## src/rtl/cevero_dvfs_pkg.sv

```systemverilog
// -----------------------------------------------------------------------------
// cevero_dvfs_pkg
// Shared types and helpers for the closed-loop DVFS controller.
//   state_e      : controller FSM states
//   action_e     : single-step level change chosen at window evaluation
//   clamp_level  : clamp a level code into [lo, hi]
//   floor_level  : raise a level code to at least lo
// -----------------------------------------------------------------------------
package cevero_dvfs_pkg;

    typedef enum logic [2:0] {
        IDLE,
        MONITOR,
        EVAL,
        APPLY,
        SETTLE
    } state_e;

    typedef enum logic [2:0] {
        NONE,
        INCV,
        DECV,
        INCF,
        DECF
    } action_e;

    function automatic int unsigned clamp_level(input int unsigned lvl,
                                                input int unsigned lo,
                                                input int unsigned hi);
        if (lvl < lo) return lo;
        if (lvl > hi) return hi;
        return lvl;
    endfunction

    function automatic int unsigned floor_level(input int unsigned lvl,
                                                input int unsigned lo);
        return (lvl < lo) ? lo : lvl;
    endfunction

endpackage

```

## src/rtl/cevero_dvfs_if.sv

```systemverilog
// -----------------------------------------------------------------------------
// cevero_dvfs_if
// Level-change handshake between the DVFS controller and the regulator/clock
// unit.
//   req_o         : level-change request (controller -> regulator)
//   tgt_voltage_o : requested voltage level, valid with req_o
//   tgt_freq_o    : requested frequency level, valid with req_o
//   ack_i         : regulator acknowledge (regulator -> controller)
// Modports: master = controller side, slave = regulator side.
// -----------------------------------------------------------------------------
interface cevero_dvfs_if #(
    parameter int unsigned LevelW = 3
) ();

    logic              req_o;
    logic [LevelW-1:0] tgt_voltage_o;
    logic [LevelW-1:0] tgt_freq_o;
    logic              ack_i;

    modport master (
        output req_o,
        output tgt_voltage_o,
        output tgt_freq_o,
        input  ack_i
    );

    modport slave (
        input  req_o,
        input  tgt_voltage_o,
        input  tgt_freq_o,
        output ack_i
    );

endinterface

```

## src/rtl/cevero_dvfs_err_counter.sv

```systemverilog
// -----------------------------------------------------------------------------
// cevero_dvfs_err_counter
// Counts set error flags per cycle into a saturating window counter.
//   clk_i   : clock
//   rst_i   : asynchronous active-high reset
//   clr_i   : clear the count (dominates)
//   sup_i   : hold the count, ignoring error_i
//   error_i : per-source error flags, each set bit adds one
//   cnt_o   : registered window error count
// -----------------------------------------------------------------------------
module cevero_dvfs_err_counter #(
    parameter int unsigned NumErrSrc = 2,
    parameter int unsigned CntW      = 6
) (
    input  logic                 clk_i,
    input  logic                 rst_i,
    input  logic                 clr_i,
    input  logic                 sup_i,
    input  logic [NumErrSrc-1:0] error_i,
    output logic [CntW-1:0]      cnt_o
);

    localparam int unsigned PcW  = $clog2(NumErrSrc + 1);
    localparam int unsigned SumW = CntW + 1;

    logic [PcW-1:0]  pop;
    logic [SumW-1:0] sum;

    // Population count of this cycle's error flags
    always_comb begin
        pop = '0;
        for (int i = 0; i < NumErrSrc; i++) begin
            pop = pop + PcW'(error_i[i]);
        end
    end

    // One spare bit catches overflow for saturation
    assign sum = {1'b0, cnt_o} + SumW'(pop);

    always_ff @(posedge clk_i or posedge rst_i) begin
        if (rst_i) begin
            cnt_o <= '0;
        end else if (clr_i) begin
            cnt_o <= '0;
        end else if (!sup_i) begin
            cnt_o <= sum[CntW] ? '1 : sum[CntW-1:0];
        end
    end

endmodule

```

## src/rtl/cevero_dvfs_ctrl.sv

```systemverilog
// -----------------------------------------------------------------------------
// cevero_dvfs_ctrl
// Closed-loop DVFS controller. Counts timing errors over fixed windows and
// steps voltage or frequency by one level per decision, handshaking each change
// with the regulator and then waiting out a settle interval.
//   clk_i, rst_i     : clock, asynchronous active-high reset
//   en_i             : controller enable; low parks the controller in IDLE
//   error_i          : per-source timing-error flags
//   def_voltage_i    : default voltage level, loaded while idle
//   def_freq_i       : default (and highest requested) frequency level
//   set_voltage_o    : current voltage level
//   set_freq_o       : current frequency level
//   busy_o           : high while a change is requested or settling
//   fault_o          : sticky acknowledge-timeout flag
//   reg_if (master)  : req/tgt/ack handshake to the regulator
// -----------------------------------------------------------------------------
module cevero_dvfs_ctrl
    import cevero_dvfs_pkg::*;
#(
    parameter int unsigned LevelW       = 3,
    parameter int unsigned NumErrSrc    = 2,
    parameter int unsigned WindowCycles = 16,
    parameter int unsigned MaxErrors    = 3,
    parameter int unsigned OkWindows    = 10,
    parameter int unsigned MinVoltage   = 0,
    parameter int unsigned MaxVoltage   = 7,
    parameter int unsigned MinFreq      = 0,
    parameter int unsigned SettleCycles = 4,
    parameter int unsigned AckTimeout   = 64
) (
    input  logic                 clk_i,
    input  logic                 rst_i,
    input  logic                 en_i,
    input  logic [NumErrSrc-1:0] error_i,
    input  logic [LevelW-1:0]    def_voltage_i,
    input  logic [LevelW-1:0]    def_freq_i,
    output logic [LevelW-1:0]    set_voltage_o,
    output logic [LevelW-1:0]    set_freq_o,
    output logic                 busy_o,
    output logic                 fault_o,
    cevero_dvfs_if.master        reg_if
);

    localparam int unsigned CntW = $clog2(WindowCycles * NumErrSrc + 1);
    localparam int unsigned WinW = $clog2(WindowCycles);
    localparam int unsigned OkW  = $clog2(OkWindows + 1);
    localparam int unsigned SetW = (SettleCycles > 1) ? $clog2(SettleCycles) : 1;
    localparam int unsigned AckW = $clog2(AckTimeout + 1);

    state_e            state;
    logic [CntW-1:0]   err_cnt;
    logic [WinW-1:0]   win_cnt;
    logic [OkW-1:0]    ok_cnt;
    logic [SetW-1:0]   settle_cnt;
    logic [AckW-1:0]   ack_cnt;
    logic              req_q;
    logic [LevelW-1:0] tgt_voltage_q;
    logic [LevelW-1:0] tgt_freq_q;

    action_e           act;
    logic [OkW-1:0]    ok_d;
    logic [LevelW-1:0] tgt_voltage_d;
    logic [LevelW-1:0] tgt_freq_d;

    assign reg_if.req_o         = req_q;
    assign reg_if.tgt_voltage_o = tgt_voltage_q;
    assign reg_if.tgt_freq_o    = tgt_freq_q;

    // Errors count only in MONITOR; the count is dropped after each evaluation
    cevero_dvfs_err_counter #(
        .NumErrSrc (NumErrSrc),
        .CntW      (CntW)
    ) u_err_counter (
        .clk_i   (clk_i),
        .rst_i   (rst_i),
        .clr_i   ((state == IDLE) || (state == EVAL)),
        .sup_i   (state != MONITOR),
        .error_i (error_i),
        .cnt_o   (err_cnt)
    );

    // Window decision: safety first, then performance recovery, then energy
    always_comb begin
        act  = NONE;
        ok_d = '0;
        if (err_cnt > CntW'(MaxErrors)) begin
            if (set_voltage_o < LevelW'(MaxVoltage)) begin
                act = INCV;
            end else if (set_freq_o > LevelW'(MinFreq)) begin
                act = DECF;
            end
        end else if (err_cnt == '0) begin
            ok_d = ok_cnt + OkW'(1);
            if (ok_d == OkW'(OkWindows)) begin
                ok_d = '0;
                if (set_freq_o < def_freq_i) begin
                    act = INCF;
                end else if (set_voltage_o > LevelW'(MinVoltage)) begin
                    act = DECV;
                end
            end
        end
    end

    // Target levels: exactly one of the two moves by one step
    always_comb begin
        tgt_voltage_d = set_voltage_o;
        tgt_freq_d    = set_freq_o;
        case (act)
            INCV:    tgt_voltage_d = set_voltage_o + LevelW'(1);
            DECV:    tgt_voltage_d = set_voltage_o - LevelW'(1);
            INCF:    tgt_freq_d    = set_freq_o + LevelW'(1);
            DECF:    tgt_freq_d    = set_freq_o - LevelW'(1);
            default: ;
        endcase
    end

    // Controller FSM with registered outputs
    always_ff @(posedge clk_i or posedge rst_i) begin
        if (rst_i) begin
            state         <= IDLE;
            set_voltage_o <= LevelW'(MaxVoltage);
            set_freq_o    <= LevelW'(MinFreq);
            req_q         <= 1'b0;
            tgt_voltage_q <= '0;
            tgt_freq_q    <= '0;
            busy_o        <= 1'b0;
            fault_o       <= 1'b0;
            win_cnt       <= '0;
            ok_cnt        <= '0;
            settle_cnt    <= '0;
            ack_cnt       <= '0;
        end else begin
            case (state)
                IDLE: begin
                    set_voltage_o <= LevelW'(clamp_level(32'(def_voltage_i), MinVoltage, MaxVoltage));
                    set_freq_o    <= LevelW'(floor_level(32'(def_freq_i), MinFreq));
                    win_cnt       <= '0;
                    ok_cnt        <= '0;
                    settle_cnt    <= '0;
                    ack_cnt       <= '0;
                    if (en_i) state <= MONITOR;
                end
                MONITOR: begin
                    if (!en_i) begin
                        state <= IDLE;
                    end else if (win_cnt == WinW'(WindowCycles - 1)) begin
                        win_cnt <= '0;
                        state   <= EVAL;
                    end else begin
                        win_cnt <= win_cnt + WinW'(1);
                    end
                end
                EVAL: begin
                    if (!en_i) begin
                        state <= IDLE;
                    end else begin
                        ok_cnt <= ok_d;
                        if (act != NONE) begin
                            tgt_voltage_q <= tgt_voltage_d;
                            tgt_freq_q    <= tgt_freq_d;
                            req_q         <= 1'b1;
                            busy_o        <= 1'b1;
                            ack_cnt       <= '0;
                            state         <= APPLY;
                        end else begin
                            state <= MONITOR;
                        end
                    end
                end
                APPLY: begin
                    // Handshake finishes even if en_i drops; ack beats timeout
                    if (reg_if.ack_i) begin
                        set_voltage_o <= tgt_voltage_q;
                        set_freq_o    <= tgt_freq_q;
                        req_q         <= 1'b0;
                        settle_cnt    <= '0;
                        state         <= SETTLE;
                    end else if (ack_cnt == AckW'(AckTimeout - 1)) begin
                        req_q   <= 1'b0;
                        busy_o  <= 1'b0;
                        fault_o <= 1'b1;
                        state   <= en_i ? MONITOR : IDLE;
                    end else begin
                        ack_cnt <= ack_cnt + AckW'(1);
                    end
                end
                SETTLE: begin
                    if (settle_cnt == SetW'(SettleCycles - 1)) begin
                        settle_cnt <= '0;
                        busy_o     <= 1'b0;
                        state      <= en_i ? MONITOR : IDLE;
                    end else begin
                        settle_cnt <= settle_cnt + SetW'(1);
                    end
                end
                default: state <= IDLE;
            endcase
        end
    end

endmodule
```

## src/flat_wrapper.sv

```systemverilog
// flat-port wrapper written by rule: the top's interface ports become plain ports
module cevero_dvfs_ctrl_flat import cevero_dvfs_pkg::*;
#(
    parameter int unsigned LevelW       = 3,
    parameter int unsigned NumErrSrc    = 2,
    parameter int unsigned WindowCycles = 16,
    parameter int unsigned MaxErrors    = 3,
    parameter int unsigned OkWindows    = 10,
    parameter int unsigned MinVoltage   = 0,
    parameter int unsigned MaxVoltage   = 7,
    parameter int unsigned MinFreq      = 0,
    parameter int unsigned SettleCycles = 4,
    parameter int unsigned AckTimeout   = 64
)
  (clk_i, rst_i, en_i, error_i, def_voltage_i, def_freq_i, set_voltage_o, set_freq_o, busy_o, fault_o, reg_if_req_o, reg_if_tgt_voltage_o, reg_if_tgt_freq_o, reg_if_ack_i);
  cevero_dvfs_if #(.LevelW(LevelW)) reg_if_i ();
  input  logic clk_i;
  input  logic rst_i;
  input  logic en_i;
  input  logic [NumErrSrc-1:0] error_i;
  input  logic [LevelW-1:0] def_voltage_i;
  input  logic [LevelW-1:0] def_freq_i;
  output logic [LevelW-1:0] set_voltage_o;
  output logic [LevelW-1:0] set_freq_o;
  output logic busy_o;
  output logic fault_o;
  output wire logic [$bits(reg_if_i.req_o)-1:0] reg_if_req_o;
  output wire logic [$bits(reg_if_i.tgt_voltage_o)-1:0] reg_if_tgt_voltage_o;
  output wire logic [$bits(reg_if_i.tgt_freq_o)-1:0] reg_if_tgt_freq_o;
  input wire logic [$bits(reg_if_i.ack_i)-1:0] reg_if_ack_i;
  assign reg_if_req_o = reg_if_i.req_o;
  assign reg_if_tgt_voltage_o = reg_if_i.tgt_voltage_o;
  assign reg_if_tgt_freq_o = reg_if_i.tgt_freq_o;
  assign reg_if_i.ack_i = reg_if_ack_i;
  cevero_dvfs_ctrl #(.LevelW(LevelW), .NumErrSrc(NumErrSrc), .WindowCycles(WindowCycles), .MaxErrors(MaxErrors), .OkWindows(OkWindows), .MinVoltage(MinVoltage), .MaxVoltage(MaxVoltage), .MinFreq(MinFreq), .SettleCycles(SettleCycles), .AckTimeout(AckTimeout)) u_core (.clk_i(clk_i), .rst_i(rst_i), .en_i(en_i), .error_i(error_i), .def_voltage_i(def_voltage_i), .def_freq_i(def_freq_i), .set_voltage_o(set_voltage_o), .set_freq_o(set_freq_o), .busy_o(busy_o), .fault_o(fault_o), .reg_if(reg_if_i));
endmodule
```

## config.mk

```make
export PLATFORM = ihp-sg13g2
export DESIGN_NAME = cevero_dvfs_ctrl_flat
export DESIGN_NICKNAME = d
export VERILOG_FILES = /design/src/rtl/cevero_dvfs_pkg.sv /design/src/rtl/cevero_dvfs_if.sv /design/src/rtl/cevero_dvfs_err_counter.sv /design/src/rtl/cevero_dvfs_ctrl.sv /design/src/flat_wrapper.sv
export SDC_FILE = /design/constraint.sdc
export NUM_CORES = 1
export LEC_CHECK = 0
export BUFFER_PORTS_ARGS = -buffer_cell sg13g2_buf_1
export CAP_MARGIN = 15
export CORE_ASPECT_RATIO = 1.75
export CORE_MARGIN = 25
export CORE_UTILIZATION = 59
export CTS_CLUSTER_DIAMETER = 50
export DETAILED_ROUTE_END_ITERATION = 8
export PLACE_DENSITY = 0.87
export REMOVE_ABC_BUFFERS = 1
export SLEW_MARGIN = 20
export SYNTH_ARGS = -nofsm -noshare
export SYNTH_HDL_FRONTEND = slang
export SYNTH_SLANG_ARGS = --single-unit
export TNS_END_PERCENT = 20
```

## constraint.sdc

```tcl
create_clock -name clk_i -period 1.67 [get_ports clk_i]
set_input_delay 0.2505 -clock clk_i [delete_from_list [all_inputs] [get_ports clk_i]]
set_output_delay 0.2505 -clock clk_i [all_outputs]
set_load 0.03 [all_outputs]
```

==> results of run 1 <==
registers in the layout, indices dropped and copies added, names as in the netlist:
name and flops:
u_core.reg_if.tgt_freq_o 3, u_core.fault_o 1, u_core.set_freq_o 3, u_core.busy_o 1, u_core.settle_cnt 2, u_core.ok_cnt 4
u_core.reg_if.req_o 1, u_core.u_err_counter.cnt_o 6, u_core.win_cnt 4, u_core.state 3, u_core.reg_if.tgt_voltage_o 3, u_core.ack_cnt 7
u_core.set_voltage_o 3
routing by layer:
metal / wire length [um] / global-route usage
Metal5: 0 / 0
Metal4: 775 / 0.00657
Metal2: 4690 / 0.198
Metal3: 3030 / 0.0768
power by group:
group	internal [mW]	total [mW]	switching, mW
Combinational	0.417	1.18	0.764
Sequential	1.64	1.80	0.157
Clock	0.211	0.448	0.237
Total	2.27	3.43	1.16
kinds of logic after synthesis:
| family | count (synthesis) |
|---|---|
| multiplexers | 12 |
| AO/OA/AOI/OAI | 74 |
| buffers and inverters | 29 |
| XOR/XNOR | 10 |
| flip-flops | 41 |
| AND/OR/NAND/NOR | 130 |
through the flow:
step	worst slack [ns]	util	instance area, um^2	total power [mW]
after global placement	0.242	0.643	4720	2.95
after floorplan	0.173	-	4380	2.61
after global routing	0.00591	0.666	4890	3.65
final	0.0893	0.666	4890	3.43
after detailed placement	0.144	0.643	4720	2.99
after CTS	0.124	0.666	4890	3.44
critical path: stages (launching register included):
cell and delay (ns):
dfrbpq_1 0.22, nor2_1 0.15, nand4_1 0.35, o21ai_1 0.25, nor3_2 0.11, nor2b_2 0.17, mux2_1 0.21
Yosys cell counts, drive strengths merged:
| cell | instances | share of area |
|---|---|---|
| mux2 | 12 | 0.049 |
| buf | 10 | 0.016 |
| nor2b | 7 | 0.015 |
| nor2 | 27 | 0.044 |
| and3 | 3 | 0.0086 |
| nand2b | 6 | 0.012 |
| inv | 19 | 0.023 |
| and4 | 1 | 0.0037 |
| o21ai | 34 | 0.069 |
| xor2 | 5 | 0.016 |
| or3 | 2 | 0.0061 |
| a22oi | 4 | 0.0098 |
| nor3 | 15 | 0.034 |
| a21o | 9 | 0.026 |
| a21oi | 25 | 0.051 |
| nand3 | 13 | 0.026 |
| a221oi | 2 | 0.0065 |
| or4 | 2 | 0.0069 |
| nor4 | 4 | 0.012 |
| nand3b | 3 | 0.0086 |
| nand2 | 27 | 0.044 |
| dfrbpq | 41 | 0.45 |
| nand4 | 6 | 0.015 |
| xnor2 | 5 | 0.016 |
| and2 | 9 | 0.018 |
| or2 | 5 | 0.011 |
worst max path at each step:
stage	start	endpoint	slack [ns]
after floorplan	u_core.state[1]$_DFFE_PP0P_	u_core.ack_cnt[3]$_DFFE_PP0P_	0.17
after global placement	u_core.u_err_counter.cnt_o[5]$_DFFE_PP0P_	u_core.reg_if.tgt_voltage_o[2]$_DFFE_PP0P_	0.24
after detailed placement	u_core.u_err_counter.cnt_o[5]$_DFFE_PP0P_	u_core.reg_if.tgt_freq_o[1]$_DFFE_PP0P_	0.14
after CTS	u_core.u_err_counter.cnt_o[5]$_DFFE_PP0P_	u_core.reg_if.tgt_freq_o[1]$_DFFE_PP0P_	0.12
after global routing	u_core.ok_cnt[2]$_DFFE_PP0P_	u_core.reg_if.tgt_freq_o[1]$_DFFE_PP0P_	0.006
final	u_core.ok_cnt[2]$_DFFE_PP0P_	u_core.reg_if.tgt_freq_o[1]$_DFFE_PP0P_	0.09
placed cells by master (no fill, tap or decap):
| cell | n |
|---|---|
| a21o_1 | 9 |
| a21oi_1 | 25 |
| a221oi_1 | 2 |
| a22oi_1 | 4 |
| and2_1 | 9 |
| and3_1 | 3 |
| and4_2 | 1 |
| buf_1 | 42 |
| buf_2 | 2 |
| buf_4 | 9 |
| buf_8 | 1 |
| dfrbpq_1 | 41 |
| inv_1 | 26 |
| mux2_1 | 12 |
| nand2_1 | 27 |
| nand2b_1 | 6 |
| nand3_1 | 13 |
| nand3b_1 | 3 |
| nand4_1 | 6 |
| nor2_1 | 27 |
| nor2b_1 | 6 |
| nor2b_2 | 1 |
| nor3_1 | 13 |
| nor3_2 | 2 |
| nor4_1 | 3 |
| nor4_2 | 1 |
| o21ai_1 | 34 |
| or2_1 | 4 |
| or2_2 | 1 |
| or3_1 | 1 |
| or3_2 | 1 |
| or4_1 | 1 |
| or4_2 | 1 |
| xnor2_1 | 5 |
| xor2_1 | 5 |
cell type report:
class,count,area [um^2]
clock buffers,9,131
clock inverters,7,38.1
multi-input cells,226,2270
inverters,19,103
repair buffers,45,347
fillers,380,2450
flip-flops and latches,41,2010
==> results.sh, run 1 <==
export IMPL_worstPathArrival_ns=1.69
export IMPL_clock_latency_ns=0.24
export IMPL_htreeDepth=3
export IMPL_synth_compound_area_frac=0.162
export IMPL_fmax_ghz=0.633
export IMPL_drt_iter0_drc=244
export IMPL_die_x_um=116
export IMPL_drc=0
export IMPL_n_tap_cell=0
export IMPL_whs_ns=0.234
export IMPL_powerDensity_nw_per_um2=701
export IMPL_firstDrtPassIters=4
export IMPL_rsz0062_at_grt="false"
export IMPL_drv_cap=0
export IMPL_place_congestion=0.486
export IMPL_crit_required_ns=1.78
export IMPL_rrSetupSlack_ns=0.09
export IMPL_ys_warn_count=1
export IMPL_cp_max_fo=6
export IMPL_hold_class="input pin to flop"
export IMPL_dp_cells=331
export IMPL_hold_buffers=0
export IMPL_grt_antenna_before_repair=0
export IMPL_avgSynthCellArea_um2=15.0
export IMPL_detail_route_antenna_nets=0
export IMPL_final_setup_viol_count=0
export IMPL_via_per_inst=6.75
export IMPL_wirelength_mm=8.49
export IMPL_synth_simple_area_share=0.265
export IMPL_relSlewSlack=0.863
export IMPL_fin_crit_ns=1.58
export IMPL_die_y_um=165
export IMPL_tightest_slew_ns=0.344
export IMPL_hold_depth=3
export IMPL_ir_worst_vdd_uv=8820
export IMPL_drv_fanout=0
export IMPL_coreArea_um2=7350
export IMPL_min_delay_start="def_voltage_i[1]"
export IMPL_synth_comb_area_leader="simple AND/OR/NAND/NOR gates"
export IMPL_regToRegEndpoint="u_core.reg_if.tgt_freq_o[1]$_DFFE_PP0P_"
export IMPL_finalNetCount=354
export IMPL_ys_ff_latch=41
export IMPL_reg2reg_from="u_core.ok_cnt[2]$_DFFE_PP0P_"
export IMPL_outcome="finished, final reports clean"
export IMPL_grt_usage=0.0657
export IMPL_drt_wirelength_per_cell_um=24.5
export IMPL_num_antenna_cells=0
export IMPL_area_growth_pct=9.95
export IMPL_fin_cells=347
export IMPL_ios=27
export IMPL_ctsResizeCount=0
export IMPL_postCtsSetupBuffers=0
export IMPL_slew_violations=0
export IMPL_whs_endpoint="u_core.set_voltage_o[1]$_DFFE_PP1P_"
export IMPL_fin_tns_setup_ns=0
export IMPL_synth_xor_area_share=0.0326
export IMPL_clock_sinks=41
export IMPL_synthesis_instances=296
export IMPL_crit_type="flop to flop"
export IMPL_cts_buffer_depth=2
export IMPL_hold_violations=0
export IMPL_numCtsBuffers=9
export IMPL_critPathCaptureType="flop"
export IMPL_worstRegToRegCells=6
export IMPL_io_buffers=26
export IMPL_drive_gt1_frac=0.0576
export IMPL_synthesis_area_um2=4450
export IMPL_core_rowCount=30
export IMPL_dieArea_um2=19100
export IMPL_fin_skew_ns=0.00922
export IMPL_grt_pass1_vias=2247
export IMPL_fin_crit_sh=0.947
export IMPL_root_buffer="buf_4"
export IMPL_cts_tree="built"
export IMPL_muxShareOfSynthArea=0.0489
export IMPL_grt_max_degree=9
export IMPL_vias=2341
export IMPL_detailed_place_hpwl_mm=6.70
export IMPL_cp_start_kind="flop"
export IMPL_p_leak_nw=172
export IMPL_initial_utilization=0.606
export IMPL_cts_clk_slew_worst_paths_ns=0.05
export IMPL_yosys_cell_types_count=32
export IMPL_grt_first_pass_wirelength_mm=13.9
export IMPL_grt_overflow=0
export IMPL_synth_seq_area_share=0.451
Power figures use the tool's default switching activity.
==> run 2: changes to the inputs <==
Clock period 1.67 ns to 1.89 ns, I/O delays scaled along.
==> results.sh, run 2 (same netlist as run 1, synthesis figures left out) <==
export IMPL_area_growth_pct=9.21
export IMPL_initial_utilization=0.606
export IMPL_drv_fanout=0
export IMPL_ctsResizeCount=0
export IMPL_coreArea_um2=7350
export IMPL_dieArea_um2=19100
export IMPL_path_buf_inv=0
export IMPL_min_delay_start="u_core.ack_cnt[6]$_DFFE_PP0P_"
export IMPL_powerDensity_nw_per_um2=621
export IMPL_drt_iter0_drc=148
export IMPL_detailed_place_hpwl_mm=6.72
export IMPL_die_y_um=165
export IMPL_crit_chain="nor4_2, nand4_1, o21ai_1, nor3_2, nor2b_2, mux2_1"
export IMPL_rrSetupSlack_ns=0.19
export IMPL_relSlewSlack=0.856
export IMPL_wirelength_mm=8.39
export IMPL_critPathCaptureType="flop"
export IMPL_drt_wirelength_per_cell_um=24.3
export IMPL_metal2Wirelength_mm=4.74
export IMPL_cp_max_fo=6
export IMPL_fin_cells=345
export IMPL_fin_tns_setup_ns=0
export IMPL_regToRegEndpoint="u_core.reg_if.tgt_voltage_o[2]$_DFFE_PP0P_"
export IMPL_core_rowCount=30
export IMPL_ir_worst_vdd_uv=4560
export IMPL_io_buffers=26
export IMPL_htreeDepth=3
export IMPL_place_congestion=0.486
export IMPL_outcome="finished, final reports clean"
export IMPL_clock_latency_ns=0.23
export IMPL_dp_cells=329
export IMPL_cts_buffer_depth=2
export IMPL_postCtsSetupBuffers=0
export IMPL_reg2reg_from="u_core.u_err_counter.cnt_o[5]$_DFFE_PP0P_"
export IMPL_fin_skew_ns=0.00392
export IMPL_drive_gt1_frac=0.0522
export IMPL_cp_start_kind="flop"
export IMPL_whs_ns=0.276
export IMPL_grt_first_pass_wirelength_mm=13.5
export IMPL_worstRegToRegCells=6
export IMPL_drc=0
export IMPL_crit_required_ns=2.00
export IMPL_final_setup_viol_count=0
export IMPL_cp_slowest_stage_delay_ns=0.38
export IMPL_slew_violations=0
export IMPL_vias=2253
export IMPL_whs_endpoint="u_core.ack_cnt[6]$_DFFE_PP0P_"
export IMPL_fin_crit_sh=0.900
export IMPL_grt_usage=0.0633
export IMPL_grt_overflow=0
export IMPL_firstDrtPassIters=4
export IMPL_hold_class="flop to flop"
export IMPL_cts_clk_slew_worst_paths_ns=0.05
export IMPL_n_tap_cell=0
export IMPL_ios=27
export IMPL_final_common_cell="buf_1"
export IMPL_grt_antenna_before_repair=0
export IMPL_die_x_um=116
export IMPL_largest_register="u_core.ack_cnt"
export IMPL_final_cell_mix="42 x buf_1, 41 x dfrbpq_1, 34 x o21ai_1"
export IMPL_grt_pass1_vias=2141
export IMPL_largest_reg_flops=7
export IMPL_hold_depth=2
export IMPL_p_leak_nw=179
export IMPL_clock_sinks=41
export IMPL_worstPathArrival_ns=1.81
export IMPL_drv_cap=0
export IMPL_grt_max_degree=9
export IMPL_rsz0062_at_grt="false"
export IMPL_cts_tree="built"
export IMPL_fmax_ghz=0.588
export IMPL_detail_route_antenna_nets=0
export IMPL_top_regs="u_core.ack_cnt (7), u_core.u_err_counter.cnt_o (6)"
export IMPL_cp_top_family="simple AND/OR/NAND/NOR gates"
export IMPL_numCtsBuffers=9
export IMPL_tightest_slew_ns=0.361
export IMPL_root_buffer="buf_4"
export IMPL_highest_layer="Metal4"
export IMPL_finalNetCount=352
export IMPL_via_per_inst=6.53
export IMPL_slowest_stage="nand4_1"
export IMPL_final_util=0.661
export IMPL_crit_type="flop to flop"
export IMPL_wl_metal3_mm=2.99
export IMPL_num_antenna_cells=0
export IMPL_dr_wl_metal4_um=661
export IMPL_hold_violations=0
export IMPL_hold_buffers=0
export IMPL_fin_crit_ns=1.70
## run 2: area by class of cell
type	instances	area, um^2
clock inverters	7	38.1
multi-input cells	226	2270
repair buffers	43	314
fillers	360	2490
inverters	19	103
flip-flops and latches	41	2010
clock buffers	9	131
## run 2: stage by stage
step | power (mW) | cell area [um^2] | setup WS (ns)
4_1_cts | 3.02 | 4860 | 0.209
5_1_grt | 3.20 | 4860 | 0.0415
3_3_place_gp | 2.61 | 4690 | 0.337
3_5_place_dp | 2.64 | 4690 | 0.210
2_1_floorplan | 2.31 | 4380 | 0.393
6_report | 3.02 | 4860 | 0.189
## run 2: tightest hold or removal path, stage by stage (launching register included)
cell,delay [ns]
dfrbpq_1,0.18
inv_1,0.03
a21oi_1,0.03
## run 2: layer usage
metal / vias up / GRT usage
Metal1: 1163 / -
Metal3: 93 / 0.0763
Metal2: 997 / 0.193
Metal4: 0 / 0.00177
Metal5: - / 0
## run 2: how the worst max path moves through the flow
stage / start / to / slack, ns / cells after the start
detailed placement: u_core.u_err_counter.cnt_o[5]$_DFFE_PP0P_ / u_core.reg_if.tgt_voltage_o[2]$_DFFE_PP0P_ / 0.21 / 6
global placement: u_core.u_err_counter.cnt_o[5]$_DFFE_PP0P_ / u_core.reg_if.tgt_freq_o[0]$_DFFE_PP0P_ / 0.34 / 6
CTS: u_core.u_err_counter.cnt_o[5]$_DFFE_PP0P_ / u_core.reg_if.tgt_voltage_o[2]$_DFFE_PP0P_ / 0.21 / 6
global route: u_core.u_err_counter.cnt_o[5]$_DFFE_PP0P_ / u_core.reg_if.tgt_freq_o[1]$_DFFE_PP0P_ / 0.04 / 6
floorplan: u_core.state[1]$_DFFE_PP0P_ / u_core.ack_cnt[3]$_DFFE_PP0P_ / 0.39 / 6
finish: u_core.u_err_counter.cnt_o[5]$_DFFE_PP0P_ / u_core.reg_if.tgt_voltage_o[2]$_DFFE_PP0P_ / 0.19 / 6
## run 2: power breakdown
group	internal, mW	switching (mW)
Combinational	0.363	0.680
Clock	0.186	0.199
Sequential	1.45	0.138
==> run 3: changes to the inputs <==
Settings changed: RECOVER_POWER set to 100.
==> results.sh, run 3 (same netlist as run 1, synthesis figures left out) <==
export IMPL_cp_max_fo=6
export IMPL_p_leak_nw=179
export IMPL_fin_skew_ns=0.00391
export IMPL_io_buffers=26
export IMPL_total_power_mw=3.02
export IMPL_relSlewSlack=0.856
export IMPL_fin_cells=345
export IMPL_grt_usage=0.0633
export IMPL_reg2reg_from="u_core.u_err_counter.cnt_o[5]$_DFFE_PP0P_"
export IMPL_p_comb_frac=0.346
export IMPL_dp_cells=329
export IMPL_final_common_cell="buf_1"
export IMPL_drv_fanout=0
export IMPL_n_tap_cell=0
export IMPL_final_util=0.661
export IMPL_final_cell_mix="43 x buf_1, 41 x dfrbpq_1, 34 x o21ai_1"
export IMPL_crit_required_ns=2.00
export IMPL_wirelength_mm=8.39
export IMPL_seqPwrFrac=0.527
export IMPL_ir_worst_vdd_uv=4540
export IMPL_vias=2251
export IMPL_powerDensity_nw_per_um2=621
export IMPL_place_congestion=0.486
export IMPL_root_buffer="buf_4"
export IMPL_fin_crit_ns=1.70
export IMPL_drive_gt1_frac=0.0493
export IMPL_fin_tns_setup_ns=0
export IMPL_detailed_place_hpwl_mm=6.72
export IMPL_final_setup_viol_count=0
export IMPL_grt_antenna_before_repair=0
export IMPL_grt_metal2_usage=0.193
export IMPL_grt_pass1_vias=2141
export IMPL_core_rowCount=30
export IMPL_slew_violations=0
export IMPL_firstDrtPassIters=4
export IMPL_finalNetCount=352
export IMPL_p_clk_frac=0.127
export IMPL_dpl_cell_area_um2=4690
export IMPL_drc=0
export IMPL_hold_class="flop to flop"
export IMPL_outcome="finished, final reports clean"
export IMPL_sw_frac_of_total=0.337
export IMPL_clock_latency_ns=0.23
export IMPL_crit_type="flop to flop"
export IMPL_cts_tree="built"
export IMPL_hold_violations=0
export IMPL_gr_usage_metal4=0.00177
export IMPL_die_x_um=116
export IMPL_drt_wirelength_per_cell_um=24.3
export IMPL_cp_slowest_stage_delay_ns=0.38
export IMPL_grt_first_pass_wirelength_mm=13.5
export IMPL_area_growth_pct=9.17
export IMPL_path_buf_inv=0
export IMPL_die_y_um=165
export IMPL_grt_busiest_layer="Metal2"
export IMPL_p_switching_mw=1.02
export IMPL_drt_iter0_drc=148
export IMPL_stdcell_area_um2=4860
export IMPL_dieArea_um2=19100
export IMPL_initial_utilization=0.606
export IMPL_ios=27
export IMPL_cp_startpoint="u_core.u_err_counter.cnt_o[5]$_DFFE_PP0P_"
export IMPL_slowest_stage="nand4_1"
export IMPL_grt_overflow=0
export IMPL_htreeDepth=3
export IMPL_internal_power_mw=2.00
export IMPL_cts_buffer_depth=2
export IMPL_largest_register="u_core.ack_cnt"
export IMPL_tightest_slew_ns=0.361
export IMPL_crit_chain="nor4_2, nand4_1, o21ai_1, nor3_2, nor2b_2, mux2_1"
export IMPL_drv_cap=0
export IMPL_detail_route_antenna_nets=0
export IMPL_coreArea_um2=7350
export IMPL_clock_sinks=41
export IMPL_use_metal3=0.0763
export IMPL_cp_start_kind="flop"
export IMPL_via_per_inst=6.52
export IMPL_num_antenna_cells=0
export IMPL_top_regs="u_core.ack_cnt (7), u_core.u_err_counter.cnt_o (6)"
export IMPL_min_delay_start="u_core.ack_cnt[6]$_DFFE_PP0P_"
export IMPL_fmax_ghz=0.588
export IMPL_hold_buffers=0
export IMPL_rsz0062_at_grt="false"
export IMPL_ctsResizeCount=0
export IMPL_grt_max_degree=9
export IMPL_postCtsSetupBuffers=0
export IMPL_numCtsBuffers=9
export IMPL_worstPathArrival_ns=1.81
export IMPL_fin_crit_sh=0.900
export IMPL_cp_top_family="simple AND/OR/NAND/NOR gates"
export IMPL_cts_clk_slew_worst_paths_ns=0.05
export IMPL_largest_reg_flops=7
export IMPL_critPathCaptureType="flop"
run 3: changes by cell type in the layout (fill, tap and decap cells not counted):
cell,previous run,this run
buf_2,1,0
buf_1,42,43
run 3: metrics by stage:
stage	setup WS, ns	hold slack (ns)
after floorplan	0.393	0.246
after global placement	0.337	0.257
after detailed placement	0.210	0.267
after CTS	0.209	0.273
after global routing	0.0415	0.272
final	0.188	0.276
run 3: final timing paths:
kind                                                              end  slack, ns  cells after the start
setup / recovery           u_core.reg_if.tgt_voltage_o[2]$_DFFE_PP0P_       0.19                      6
hold / removal                          u_core.ack_cnt[6]$_DFFE_PP0P_       0.28                      2
setup reg to reg           u_core.reg_if.tgt_voltage_o[2]$_DFFE_PP0P_       0.19                      6
hold reg to reg                         u_core.ack_cnt[6]$_DFFE_PP0P_       0.28                      2
max in group asynchronous                  u_core.fault_o$_DFFE_PP0P_       1.06                      4
min in group asynchronous   u_core.u_err_counter.cnt_o[1]$_DFFE_PP0P_       0.42                      2
run 3: power groups by stage:
| stage | Sequential, mW | Combinational [mW] | Clock, mW |
|---|---|---|---|
| 2_1_floorplan | 1.65 | 0.656 | 0 |
| 3_3_place_gp | 1.60 | 1.01 | 0 |
| 3_5_place_dp | 1.61 | 1.03 | 0 |
| 4_1_cts | 1.59 | 1.04 | 0.391 |
| 5_1_grt | 1.62 | 1.16 | 0.422 |
| 6_report | 1.59 | 1.04 | 0.384 |
run 3: final cells by class:
cell class,count,area [um^2]
clock inverters,7,38.1
clock buffers,9,131
flip-flops and latches,41,2010
multi-input cells,226,2270
inverters,19,103
fillers,361,2490
repair buffers,43,312
run 3: routing by layer:
metal | wire length, um | up-vias | share of wire
Metal5 | 0 | - | 0
Metal4 | 652 | 0 | 0.078
Metal3 | 2990 | 91 | 0.36
Metal2 | 4740 | 997 | 0.57
Metal1 | - | 1163 | -
run 3: tightest hold or removal path: stages (launching register included):
cell	delay, ns
dfrbpq_1	0.18
inv_1	0.03
a21oi_1	0.03
